==> src/rtl/div_if.sv <==
// Handshake and data bundle between the EXE stage and the iterative divider.
interface div_if #(
    parameter int WIDTH = 32
);
    logic             div_start;
    logic             div_signed;
    logic [WIDTH-1:0] dividend;
    logic [WIDTH-1:0] divisor;
    logic             cancel;
    logic             div_busy;
    logic             div_done;
    logic [WIDTH-1:0] quotient;
    logic [WIDTH-1:0] remainder;

    modport master (
        output div_start, div_signed, dividend, divisor, cancel,
        input  div_busy, div_done, quotient, remainder
    );

    modport slave (
        input  div_start, div_signed, dividend, divisor, cancel,
        output div_busy, div_done, quotient, remainder
    );
endinterface

==> src/rtl/div_unit.sv <==
// Radix-2 restoring divider for DIV/DIVU: LO <= quotient, HI <= remainder.
// Optional DIV_EARLY_OUT_EN skips the iterations when |dividend| < |divisor|.
module div_unit #(
    parameter int WIDTH = 32,
    parameter int CNT_W = 6
) (
    input  logic clk,
    input  logic rst,
    div_if.slave bus
);
    localparam logic [1:0] S_IDLE = 2'd0;
    localparam logic [1:0] S_CALC = 2'd1;
    localparam logic [1:0] S_FIX  = 2'd2;
    localparam logic [1:0] S_DONE = 2'd3;

    logic [1:0]       state_q, state_d;
    logic [CNT_W-1:0] cnt_q, cnt_d;
    logic [WIDTH-1:0] prem_q, prem_d;
    logic [WIDTH-1:0] work_q, work_d;
    logic [WIDTH-1:0] dvs_q, dvs_d;
    logic [WIDTH-1:0] orig_q, orig_d;
    logic             qneg_q, qneg_d;
    logic             rneg_q, rneg_d;
    logic             dz_q, dz_d;
    logic             eo_q, eo_d;
    logic             busy_q, busy_d;
    logic             done_q, done_d;
    logic [WIDTH-1:0] quo_q, quo_d;
    logic [WIDTH-1:0] rem_q, rem_d;

    logic             a_neg_s, b_neg_s;
    logic [WIDTH-1:0] a_abs_s, b_abs_s;
    logic [WIDTH:0]   rem_wide_s, trial_s;
    logic             ge_s;

    // Operand magnitudes and one trial-subtract step on the shifted partial remainder.
    always_comb begin
        a_neg_s    = bus.div_signed & bus.dividend[WIDTH-1];
        b_neg_s    = bus.div_signed & bus.divisor[WIDTH-1];
        a_abs_s    = a_neg_s ? ({WIDTH{1'b0}} - bus.dividend) : bus.dividend;
        b_abs_s    = b_neg_s ? ({WIDTH{1'b0}} - bus.divisor) : bus.divisor;
        rem_wide_s = {prem_q, work_q[WIDTH-1]};
        trial_s    = rem_wide_s - {1'b0, dvs_q};
        ge_s       = (rem_wide_s >= {1'b0, dvs_q});
    end

    // Next-state and datapath control for IDLE/CALC/FIX/DONE.
    always_comb begin
        state_d = state_q;
        cnt_d   = cnt_q;
        prem_d  = prem_q;
        work_d  = work_q;
        dvs_d   = dvs_q;
        orig_d  = orig_q;
        qneg_d  = qneg_q;
        rneg_d  = rneg_q;
        dz_d    = dz_q;
        eo_d    = eo_q;
        quo_d   = quo_q;
        rem_d   = rem_q;
        busy_d  = 1'b0;
        done_d  = 1'b0;
        if (bus.cancel) begin
            state_d = S_IDLE;
        end else begin
            case (state_q)
                S_IDLE: begin
                    if (bus.div_start) begin
                        work_d  = a_abs_s;
                        dvs_d   = b_abs_s;
                        orig_d  = bus.dividend;
                        qneg_d  = a_neg_s ^ b_neg_s;
                        rneg_d  = a_neg_s;
                        dz_d    = (bus.divisor == {WIDTH{1'b0}});
                        prem_d  = {WIDTH{1'b0}};
                        cnt_d   = CNT_W'(WIDTH - 1);
                        busy_d  = 1'b1;
                        state_d = S_CALC;
`ifdef DIV_EARLY_OUT_EN
                        // FIX still spends one cycle so the result lands with done.
                        if ((bus.divisor != {WIDTH{1'b0}}) && (a_abs_s < b_abs_s)) begin
                            eo_d    = 1'b1;
                            state_d = S_FIX;
                        end else begin
                            eo_d    = 1'b0;
                        end
`else
                        eo_d    = 1'b0;
`endif
                    end else begin
                        state_d = S_IDLE;
                    end
                end
                S_CALC: begin
                    prem_d = ge_s ? trial_s[WIDTH-1:0] : rem_wide_s[WIDTH-1:0];
                    work_d = {work_q[WIDTH-2:0], ge_s};
                    busy_d = 1'b1;
                    if (cnt_q == {CNT_W{1'b0}}) begin
                        state_d = S_FIX;
                    end else begin
                        cnt_d   = cnt_q - CNT_W'(1);
                        state_d = S_CALC;
                    end
                end
                S_FIX: begin
                    if (dz_q) begin
                        quo_d = {WIDTH{1'b1}};
                        rem_d = orig_q;
                    end else if (eo_q) begin
                        quo_d = {WIDTH{1'b0}};
                        rem_d = orig_q;
                    end else begin
                        quo_d = qneg_q ? ({WIDTH{1'b0}} - work_q) : work_q;
                        rem_d = rneg_q ? ({WIDTH{1'b0}} - prem_q) : prem_q;
                    end
                    done_d  = 1'b1;
                    state_d = S_DONE;
                end
                S_DONE: begin
                    state_d = S_IDLE;
                end
                default: begin
                    state_d = S_IDLE;
                end
            endcase
        end
    end

    // State, datapath and registered outputs.
    always_ff @(posedge clk or negedge rst) begin
        if (!rst) begin
            state_q <= S_IDLE;
            cnt_q   <= {CNT_W{1'b0}};
            prem_q  <= {WIDTH{1'b0}};
            work_q  <= {WIDTH{1'b0}};
            dvs_q   <= {WIDTH{1'b0}};
            orig_q  <= {WIDTH{1'b0}};
            qneg_q  <= 1'b0;
            rneg_q  <= 1'b0;
            dz_q    <= 1'b0;
            eo_q    <= 1'b0;
            busy_q  <= 1'b0;
            done_q  <= 1'b0;
            quo_q   <= {WIDTH{1'b0}};
            rem_q   <= {WIDTH{1'b0}};
        end else begin
            state_q <= state_d;
            cnt_q   <= cnt_d;
            prem_q  <= prem_d;
            work_q  <= work_d;
            dvs_q   <= dvs_d;
            orig_q  <= orig_d;
            qneg_q  <= qneg_d;
            rneg_q  <= rneg_d;
            dz_q    <= dz_d;
            eo_q    <= eo_d;
            busy_q  <= busy_d;
            done_q  <= done_d;
            quo_q   <= quo_d;
            rem_q   <= rem_d;
        end
    end

    assign bus.div_busy  = busy_q;
    assign bus.div_done  = done_q;
    assign bus.quotient  = quo_q;
    assign bus.remainder = rem_q;
endmodule
==> src/flat_wrapper.sv <==
// flat-port wrapper written by rule: the top's interface ports become plain ports
module div_unit_flat 
#(
    parameter int WIDTH = 32,
    parameter int CNT_W = 6
)
  (clk, rst, bus_div_start, bus_div_signed, bus_dividend, bus_divisor, bus_cancel, bus_div_busy, bus_div_done, bus_quotient, bus_remainder);
  div_if #(.WIDTH(WIDTH)) bus_i ();
  input  logic clk;
  input  logic rst;
  input wire logic [$bits(bus_i.div_start)-1:0] bus_div_start;
  input wire logic [$bits(bus_i.div_signed)-1:0] bus_div_signed;
  input wire logic [$bits(bus_i.dividend)-1:0] bus_dividend;
  input wire logic [$bits(bus_i.divisor)-1:0] bus_divisor;
  input wire logic [$bits(bus_i.cancel)-1:0] bus_cancel;
  output wire logic [$bits(bus_i.div_busy)-1:0] bus_div_busy;
  output wire logic [$bits(bus_i.div_done)-1:0] bus_div_done;
  output wire logic [$bits(bus_i.quotient)-1:0] bus_quotient;
  output wire logic [$bits(bus_i.remainder)-1:0] bus_remainder;
  assign bus_i.div_start = bus_div_start;
  assign bus_i.div_signed = bus_div_signed;
  assign bus_i.dividend = bus_dividend;
  assign bus_i.divisor = bus_divisor;
  assign bus_i.cancel = bus_cancel;
  assign bus_div_busy = bus_i.div_busy;
  assign bus_div_done = bus_i.div_done;
  assign bus_quotient = bus_i.quotient;
  assign bus_remainder = bus_i.remainder;
  div_unit #(.WIDTH(WIDTH), .CNT_W(CNT_W)) u_core (.clk(clk), .rst(rst), .bus(bus_i));
endmodule
==> config.mk <==
export PLATFORM = ihp-sg13g2
export DESIGN_NAME = div_unit_flat
export DESIGN_NICKNAME = d
export VERILOG_FILES = /design/src/rtl/div_if.sv /design/src/rtl/div_unit.sv /design/src/flat_wrapper.sv
export SDC_FILE = /design/constraint.sdc
export NUM_CORES = 1
export LEC_CHECK = 0
export ABC_AREA = 0
export BUFFER_PORTS_ARGS = -buffer_cell sg13g2_buf_2
export CORE_ASPECT_RATIO = 1.75
export CORE_MARGIN = 20
export CORE_UTILIZATION = 40
export CTS_BUF_LIST = sg13g2_buf_8
export DETAILED_ROUTE_END_ITERATION = 8
export PLACE_DENSITY = 0.61
export REMOVE_ABC_BUFFERS = 1
export SLEW_MARGIN = 30
export SYNTH_ARGS = -nofsm -noshare
export SYNTH_HDL_FRONTEND = slang
export SYNTH_SLANG_ARGS = --single-unit
==> constraint.sdc <==
create_clock -name clk -period 2.8 [get_ports clk]
set_input_delay 0.28 -clock clk [delete_from_list [all_inputs] [get_ports clk]]
set_output_delay 0.28 -clock clk [all_outputs]
set_load 0.02 [all_outputs]
==> summary.md, run 1 <==
| Metric | Value |
|---|---|
| Status | finished, final reports clean |
| Metal4 routed wirelength | 878 um |
| Dominant combinational cell family by area after synthesis | simple AND/OR/NAND/NOR gates |
| Post-synthesis share of cell area spent on xor and xnor gates | 8.928% |
| Basic-gate share of the synthesized area counting and, or, nand and nor cells | 22.50% |
| Count of unique library cells instantiated by Yosys | 37 |
| Share of cell area taken by muxes after synthesis | 3.652% |
| Setup crit start kind | flop |
| Tapcell count | 0 |
| Largest vdd supply drop | 0.006475 V |
| Placed standard-cell area | 25340 um2 |
| Setup-failing EPs final | 0 |
| Share of layout cells above drive strength 1 | 11.36% |
| Detailed-routing iteration count for the pre-antenna-repair pass | 4 |
| Commonest non-fill, non-tap cell in the layout | sg13g2_dfrbpq_1 |
| Commonest cells after routing, fill and taps aside | sg13g2_dfrbpq_1, sg13g2_nand2_1, sg13g2_o21ai_1 |
| Hold WC Path Type | in2reg |
| Hold bufs inserted after CTS | 0 |
| Total routing usage reported by global routing | 7.727% |
| Number of global-route vias before repair | 11270 |
| Area of the placeable core | 58530 um2 |
| Total number of clock tree sinks | 205 |
| Min Clock Period, post-route | 2.605 ns |
| Max cap viols | 0 |
| Final Cycle Share | 93.03% |
| Crit path max-delay family | simple AND/OR/NAND/NOR gates |
| Fill cell total of the finished layout | 3612 |
| Proportion of synthesized chip area in sequential cells | 42.02% |
| Count of boundary I/O pins | 135 |
| Total congestion overflow after global routing | 0 |
| Residual antenna-violating net count after detailed routing | 0 |
| Number of register bits inferred by synthesis | 205 |
| Core Rows | 84 |
| Starting density of the core | 40.84% |
| Biggest cell delay along the critical path | 0.25 ns |
| Slowest cell on the critical path | sg13g2_or4_1 |
| Die outline width | 224.8 um |
| Ratio of routed vias to standard cells | 6.062 |
| Y dimension of the die | 363.4 um |
| Pins over their fanout limit | 0 |
| HPWL after DPL | 39.73 mm |
| Final Total Pwr | 0.007881 W |
| Number of warnings issued by yosys | 1 |
| Wire length of the first global-routing pass | 75.72 mm |
| Setup repair after global routing missed its margin | false |
| Kind of end point of the critical path | flop |
| Clock tree from TritonCTS | done |
| Detail Route Metal3 WL | 20.23 mm |
| Post-synthesis to final-layout area growth | 9.876% |
| Total negative setup slack | 0 ns |
| Number of buffers and inverters on the critical path | 5 |
| Critical Path Most Common Cell | sg13g2_buf_2 |
| Post-DR wirelength/cell | 26.15 um |
| Gate count of the mapped netlist | 1640 |
| Die outline area | 81680 um2 |
| Worst Path Max Fanout | 8 |
| Final worst clock skew | 0.01127 ns |
| Pwr/cell area | 300.1 nW/um2 |
| Number of antenna violations at the first check in global routing | 0 |
| Primary FF master, synth | sg13g2_dfrbpq_1 |
| Root buf cell | sg13g2_buf_8 |
| Worst setup path class | reg2reg |
| Achievable Freq | 383.9 MHz |
| GPL Wtd Cong | 0.5006 |
| Detailed-route wire length | 48.59 mm |
| Clock transition at the register clock pins on the worst setup and hold paths after CTS | 0.03 ns |
| Worst EP arrival | 2.77 ns |
| Fraction of the mapped netlist area in compound gates | 15.88% |
| Maximum number of pins on one net before global-route repair | 9 |
| Cell area after synthesis | 23900 um2 |
| Multi-input logic area | 12250 um2 |
| Transition time at the pin with the least slew margin | 0.4203 ns |
| Count of antenna diodes in the layout | 0 |
| Standby leakage power | 2128 nW |
| CTS H-Tree Depth | 2 |
| CP Cell Sequence | nor2b_1 -> or4_1 -> a21o_1 -> a21o_1 -> nand2_2 -> a221oi_1 -> buf_2 -> nor3_2 -> a21oi_2 -> nor3_2 -> a221oi_1 -> o21ai_1 -> buf_8 -> buf_8 -> buf_2 -> buf_2 -> mux2_1 -> nand2b_1 |
| Maximum clock insertion buffer count | 3 |
| DRC violation count after routing | 0 |
| Port buffer count | 134 |
| Max-slew violation count | 0 |
| Number of buffers inserted during clock tree synthesis | 31 |
| Final count of hold timing violations | 0 |
| Post-layout nets | 1926 |
| Slew margin rel. | 83.24% |
| Wl on Metal2 | 27.48 mm |
| Via count | 11260 |
| Iteration-0 DRC Markers | 472 |
| Finished Cell Area | 26260 um2 |
| Area occupied by registers | 10040 um2 |
| Avg Cell Area, Syn | 14.57 um2 |
| Worst-skew pair later-pin latency | 0.28 ns |
| Critical Path RT | 2.96 ns |
-- synthesized netlist by cell type (5+ instances only) --
cell	count	area share (%)
sg13g2_a21o_1	20	1.1
sg13g2_a21oi_1	112	4.3
sg13g2_a221oi_1	17	1.0
sg13g2_a22oi_1	57	2.6
sg13g2_and2_1	14	0.53
sg13g2_and3_1	7	0.37
sg13g2_buf_1	107	3.2
sg13g2_buf_2	15	0.57
sg13g2_buf_4	9	0.55
sg13g2_dfrbpq_1	205	42
sg13g2_inv_1	98	2.2
sg13g2_mux2_1	47	3.6
sg13g2_nand2_1	193	5.9
sg13g2_nand2b_1	63	2.4
sg13g2_nand3_1	37	1.4
sg13g2_nand3b_1	5	0.27
sg13g2_nand4_1	10	0.46
sg13g2_nor2_1	136	4.1
sg13g2_nor2b_1	30	1.1
sg13g2_nor3_1	47	1.8
sg13g2_nor4_1	18	0.82
sg13g2_nor4_2	12	1.1
sg13g2_o21ai_1	183	6.9
sg13g2_or2_1	15	0.57
sg13g2_or3_1	11	0.58
sg13g2_or4_1	7	0.43
sg13g2_xnor2_1	83	5.0
sg13g2_xor2_1	64	3.9
-- registers in the layout, summed over array words and instances (netlist names) --
register / count
u_core.bus.remainder: 32
u_core.bus.div_done: 1
u_core.cnt_q: 6
u_core.qneg_q: 1
u_core.orig_q: 32
u_core.state_q: 2
u_core.bus.quotient: 32
u_core.dvs_q: 32
u_core.bus.div_busy: 1
u_core.prem_q: 32
u_core.work_q: 32
u_core.rneg_q: 1
u_core.dz_q: 1
-- report_power, final --
group,internal [W],switching [W],total [W]
clock network,0.000893,0.000731,0.00163
registers,0.00441,0.000268,0.00468
logic,0.000677,0.000895,0.00157
-- area by class of cell --
type,instances,area share [%]
clock buffer,34,3.054
timing repair buffer,319,10.01
sequential,205,38.24
inverter,99,2.059
multi-input combinational,1201,46.64
-- metrics by stage --
step,util (%),std cells,setup WS (ns),hold WS (ns)
floorplan,-,1505,-1.713,0.2632
global placement,43.29,1818,0.1339,0.2732
detailed placement,43.30,1819,-0.06813,0.2750
CTS,44.73,1854,0.001558,0.1892
global route,44.87,1858,0.0002478,0.1826
finish,44.87,1858,0.1952,0.2172
-- layer usage --
metal,part of all wire [%],vias to the layer above,global-route usage (%)
Metal1,-,6128,-
Metal2,57,4971,20.32
Metal3,42,165,11.51
Metal4,1.8,0,0.04261
Metal5,0,-,0
-- path summary, 6_finish.rpt --
kind | startpoint | cells after the start | slack, ns | endpoint
setup / recovery | u_core.dvs_q[6]$_DFFE_PN0P_ | 18 | 0.20 | u_core.prem_q[24]$_DFFE_PN0P_
hold / removal | bus_div_start | 3 | 0.22 | u_core.state_q[0]$_DFF_PN0_
setup reg to reg | u_core.dvs_q[6]$_DFFE_PN0P_ | 18 | 0.20 | u_core.prem_q[24]$_DFFE_PN0P_
hold reg to reg | u_core.bus.remainder[19]$_DFFE_PN0P_ | 2 | 0.28 | u_core.bus.remainder[19]$_DFFE_PN0P_
max in group asynchronous | rst | 5 | 1.62 | u_core.bus.remainder[28]$_DFFE_PN0P_
min in group asynchronous | rst | 1 | 0.31 | u_core.prem_q[4]$_DFFE_PN0P_
-- worst register-to-register path: stages (launching register included) --
cell	delay (ns)
sg13g2_dfrbpq_1	0.22
sg13g2_nor2b_1	0.11
sg13g2_or4_1	0.25
sg13g2_a21o_1	0.13
sg13g2_a21o_1	0.21
sg13g2_nand2_2	0.09
sg13g2_a221oi_1	0.09
sg13g2_buf_2	0.13
sg13g2_nor3_2	0.17
sg13g2_a21oi_2	0.09
sg13g2_nor3_2	0.14
sg13g2_a221oi_1	0.07
sg13g2_o21ai_1	0.15
sg13g2_buf_8	0.13
sg13g2_buf_8	0.08
sg13g2_buf_2	0.13
sg13g2_buf_2	0.11
sg13g2_mux2_1	0.15
sg13g2_nand2b_1	0.08
-- kinds of logic (layout without fill, tap and decap cells) --
group | count (synthesis) | after routing
AND/OR/NAND/NOR | 617 | 617
AO/OA/AOI/OAI | 389 | 389
buffers and inverters | 234 | 452
flip-flops | 205 | 205
XOR/XNOR | 147 | 147
multiplexers | 48 | 48
-- repair_timing --
item                                    4_1_cts  5_1_grt
gates resized for setup                       4        7
setup buffers                                 1        4
endpoints found under the setup margin        6       22
pin swaps                                     1        4
No activity file was read; power rests on OpenSTA's default activity.
==> run 2: changes to the inputs <==
--- a/config.mk
+++ b/config.mk
@@ -5,7 +5,7 @@
 export SDC_FILE = /design/constraint.sdc
 export NUM_CORES = 1
 export LEC_CHECK = 0
-export ABC_AREA = 0
+export ABC_AREA = 1
 export BUFFER_PORTS_ARGS = -buffer_cell sg13g2_buf_2
 export CORE_ASPECT_RATIO = 1.75
 export CORE_MARGIN = 20
==> run 2 against run 1 <==
  * The flow now finishes with violations (negative setup slack)
  * Clock skew is 0.0047 ns lower
  * Via count is 7.3% higher
  * Synthesized cell count is 0.67% lower
  * Core utilization is 5.8 points higher
  * Combinational power grew to 3.3 times the previous value
  * Routed wire length is 1.8% higher
  * Critical path depth is 21 higher
  * Clock power hardly changed
  * Cell count is 16% higher
  * First-iteration DRC count is 28% higher
  * Non-clock buffer count is 249 higher
  * Design area is 7.3% higher
  * Critical endpoint is now u_core.prem_q[6]$_DFFE_PN0P_
==> summary.md, run 2 <==
| Metric | Value |
|---|---|
| Worst Hold Endpoint | u_core.state_q[1]$_DFF_PN0_ |
| Max-slew violation count | 0 |
| Final Total Pwr | 0.01175 W |
| Non-filler instance count after layout | 2154 |
| Commonest cells in the synthesized netlist | sg13g2_nand2_1, sg13g2_dfrbpq_1, sg13g2_o21ai_1 |
| Die outline area | 78100 um2 |
| Slew margin rel. | 76.86% |
| Reg-to-reg startpoint | u_core.prem_q[1]$_DFFE_PN0P_ |
| Number of warnings issued by yosys | 1 |
| Cell depth of the worst flop-to-flop path | 39 |
| Dominant combinational cell family by area after synthesis | simple AND/OR/NAND/NOR gates |
| Synth area leader | sg13g2_dfrbpq_1 |
| Root buf cell | sg13g2_buf_8 |
| Wire length of the first global-routing pass | 76.08 mm |
| Worst EP arrival | 3.26 ns |
| Setup repair after global routing missed its margin | true |
| Area of the placeable core | 55640 um2 |
| Reg-to-reg slack, setup | -0.32 ns |
| Port buffer count | 134 |
| Post-layout nets | 2222 |
| Metal4 routed wirelength | 2.182 mm |
| Status | finished with violations |
| Share of layout cells above drive strength 1 | 20.10% |
| Final Cycle Share | 111.4% |
| Main area contributors after synthesis | sg13g2_dfrbpq_1, sg13g2_nand2_1, sg13g2_o21ai_1, sg13g2_a21oi_1, sg13g2_xnor2_1 |
| Primary FF master, synth | sg13g2_dfrbpq_1 |
| Max Used Layer | Metal4 |
| Number of placed instances, taps included | 1951 |
| Max cap viols | 0 |
| Critical Path RT | 2.94 ns |
| Cell area after synthesis | 22680 um2 |
| Post-DR wirelength/cell | 22.95 um |
| Biggest cell delay along the critical path | 0.20 ns |
| Count of boundary I/O pins | 135 |
| Worst Path Max Fanout | 4 |
| Transition time at the pin with the least slew margin | 0.5802 ns |
| Ratio of routed vias to standard cells | 5.613 |
| Final count of hold timing violations | 0 |
| Die outline width | 220.0 um |
| Fraction of synthesized cell area taken by the top area cell type | 44.28% |
| Clock tree from TritonCTS | done |
| Detailed-routing iteration count for the pre-antenna-repair pass | 4 |
| Residual antenna-violating net count after detailed routing | 0 |
| Standby leakage power | 1867 nW |
| Tapcell count | 0 |
| Violated checks | negative setup slack |
| Number of global-route vias before repair | 11730 |
| Final worst clock skew | 0.006594 ns |
| Share of cell area taken by muxes after synthesis | 1.360% |
| GPL Wtd Cong | 0.4912 |
| DRC violation count after routing | 0 |
| Maximum number of pins on one net before global-route repair | 9 |
| Number of antenna violations at the first check in global routing | 0 |
| Gate count of the mapped netlist | 1629 |
| Count of antenna diodes in the layout | 0 |
| Largest vdd supply drop | 0.01368 V |
| Core Rows | 82 |
| Post-synthesis to final-layout area growth | 24.24% |
| Hold bufs inserted after CTS | 0 |
| Iteration-0 DRC Markers | 602 |
| Count of unique library cells instantiated by Yosys | 34 |
| Critical R2R Capture | u_core.prem_q[6]$_DFFE_PN0P_ |
| Y dimension of the die | 355.0 um |
| Detailed-route wire length | 49.44 mm |
| Startpoint of the worst hold path | bus_cancel |
| Worst-skew pair later-pin latency | 0.28 ns |
| Avg Cell Area, Syn | 13.92 um2 |
| HPWL after DPL | 37.83 mm |
| Pins over their fanout limit | 0 |
| Setup-failing EPs final | 39 |
| Hold WC Path Type | in2reg |
| Wl on Metal2 | 27.22 mm |
| Kind of end point of the critical path | flop |
| Proportion of synthesized chip area in sequential cells | 44.28% |
| Commonest non-fill, non-tap cell in the layout | sg13g2_buf_1 |
| Fraction of the mapped netlist area in compound gates | 17.18% |
| Basic-gate share of the synthesized area counting and, or, nand and nor cells | 21.53% |
| Starting density of the core | 40.76% |
| Maximum clock insertion buffer count | 3 |
| Total congestion overflow after global routing | 0 |
| Worst setup path class | reg2reg |
| Worst hold path cell count | 2 |
| Post-synthesis share of cell area spent on xor and xnor gates | 6.784% |
| Commonest cells after routing, fill and taps aside | sg13g2_buf_1, sg13g2_dfrbpq_1, sg13g2_o21ai_1 |
| Achievable Freq | 320.6 MHz |
| Pwr/cell area | 416.8 nW/um2 |
| Clock transition at the register clock pins on the worst setup and hold paths after CTS | 0.03 ns |
| Via count | 12090 |
| Total routing usage reported by global routing | 8.177% |
| Slowest cell on the critical path | sg13g2_dfrbpq_2 |
| Final Worst Setup Slack | -0.3192 ns |
| Min Clock Period, post-route | 3.119 ns |
| Number of buffers inserted during clock tree synthesis | 31 |
| Critical Path Most Common Cell | sg13g2_buf_1 |
| Top-count cell post-synth | sg13g2_nand2_1 |
| Number of register bits inferred by synthesis | 205 |
| Final hold slack | 0.1792 ns |
| CTS H-Tree Depth | 2 |
| Detail Route Metal3 WL | 20.04 mm |
| Setup crit start kind | flop |
| Total number of clock tree sinks | 205 |
-- run 2: changes by cell type in the layout (fill, tap and decap cells not counted), moves of 40 or more --
| cell | previous run | this run |
|---|---|---|
| sg13g2_buf_1 | 173 | 404 |
| sg13g2_nand2b_1 | 63 | 23 |
| sg13g2_xor2_1 | 64 | 20 |
| sg13g2_a21oi_1 | 111 | 161 |
| sg13g2_inv_1 | 98 | 165 |
| sg13g2_nor2_2 | 0 | 50 |
| sg13g2_nand2_2 | 5 | 104 |
-- run 2: layout make-up --
type,count,area [um2]
Clock buffer,34,802.0
Fill cell,3310,27460
Multi-Input combinational cell,1137,11070
Timing Repair Buffer,568,4971
Inverter,210,1288
Sequential cell,205,10050
-- run 2: metrics by stage --
step / setup TNS [ns] / worst slack (ns) / cell area, um2 / utilization, %
after CTS: -0.5944 / -0.08514 / 27460 / 49.35
after detailed placement: -8.084 / -0.2133 / 25180 / 45.25
final: -5.870 / -0.3192 / 28180 / 50.64
after global routing: -19.52 / -0.5041 / 28180 / 50.64
after global placement: -5.333 / -0.2208 / 25180 / 45.25
after floorplan: -55.57 / -0.8884 / 21890 / -
-- run 2: worst max-delay path by stage --
stage	from	to	slack [ns]	cells past startpoint
finish	u_core.prem_q[1]$_DFFE_PN0P_	u_core.prem_q[6]$_DFFE_PN0P_	-0.32	39
global placement	bus_dividend[0]	u_core.work_q[30]$_DFFE_PN0P_	-0.22	35
floorplan	bus_cancel	u_core.bus.quotient[25]$_DFFE_PN0P_	-0.89	6
detailed placement	u_core.work_q[31]$_DFFE_PN0P_	u_core.prem_q[3]$_DFFE_PN0P_	-0.21	38
global route	u_core.prem_q[1]$_DFFE_PN0P_	u_core.bus.remainder[31]$_DFFE_PN0P_	-0.50	36
CTS	u_core.prem_q[1]$_DFFE_PN0P_	u_core.prem_q[9]$_DFFE_PN0P_	-0.09	39
-- run 2: cell families (layout without fill, tap and decap cells) --
family          Yosys count  after routing
compound gates          416            416
xor+xnor                106            106
buf+inv                 287            812
flops                   205            205
mux                      17             17
simple gates            598            598
-- run 2: layer usage --
layer,up-vias,GRT usage [%]
Metal1,6479,-
Metal4,0,0.1953
Metal5,-,0
Metal3,359,11.93
Metal2,5253,21.61
-- run 2: critical path, delay by kind of cell, from the launching register on --
| family | cells | cell delay (ns) |
|---|---|---|
| DFF | 1 | 0.20 |
| xor gates and xnor gates | 1 | 0.10 |
| buffers and inverters | 28 | 2.04 |
| and+or+nand+nor | 8 | 0.49 |
| AOI/OAI and AO/OA | 2 | 0.12 |
-- run 2: what timing repair did --
item | in CTS | in global routing
setup endpoints to repair | 39 | 64
pin swaps | 8 | 46
setup buffers | 133 | 63
gates resized for setup | 96 | 85
-- run 2: where the power goes --
| part | switching, W | internal (W) | total [W] |
|---|---|---|---|
| logic | 0.00264 | 0.00257 | 0.00521 |
| clock network | 0.000728 | 0.000893 | 0.00162 |
| registers | 0.000292 | 0.00462 | 0.00491 |
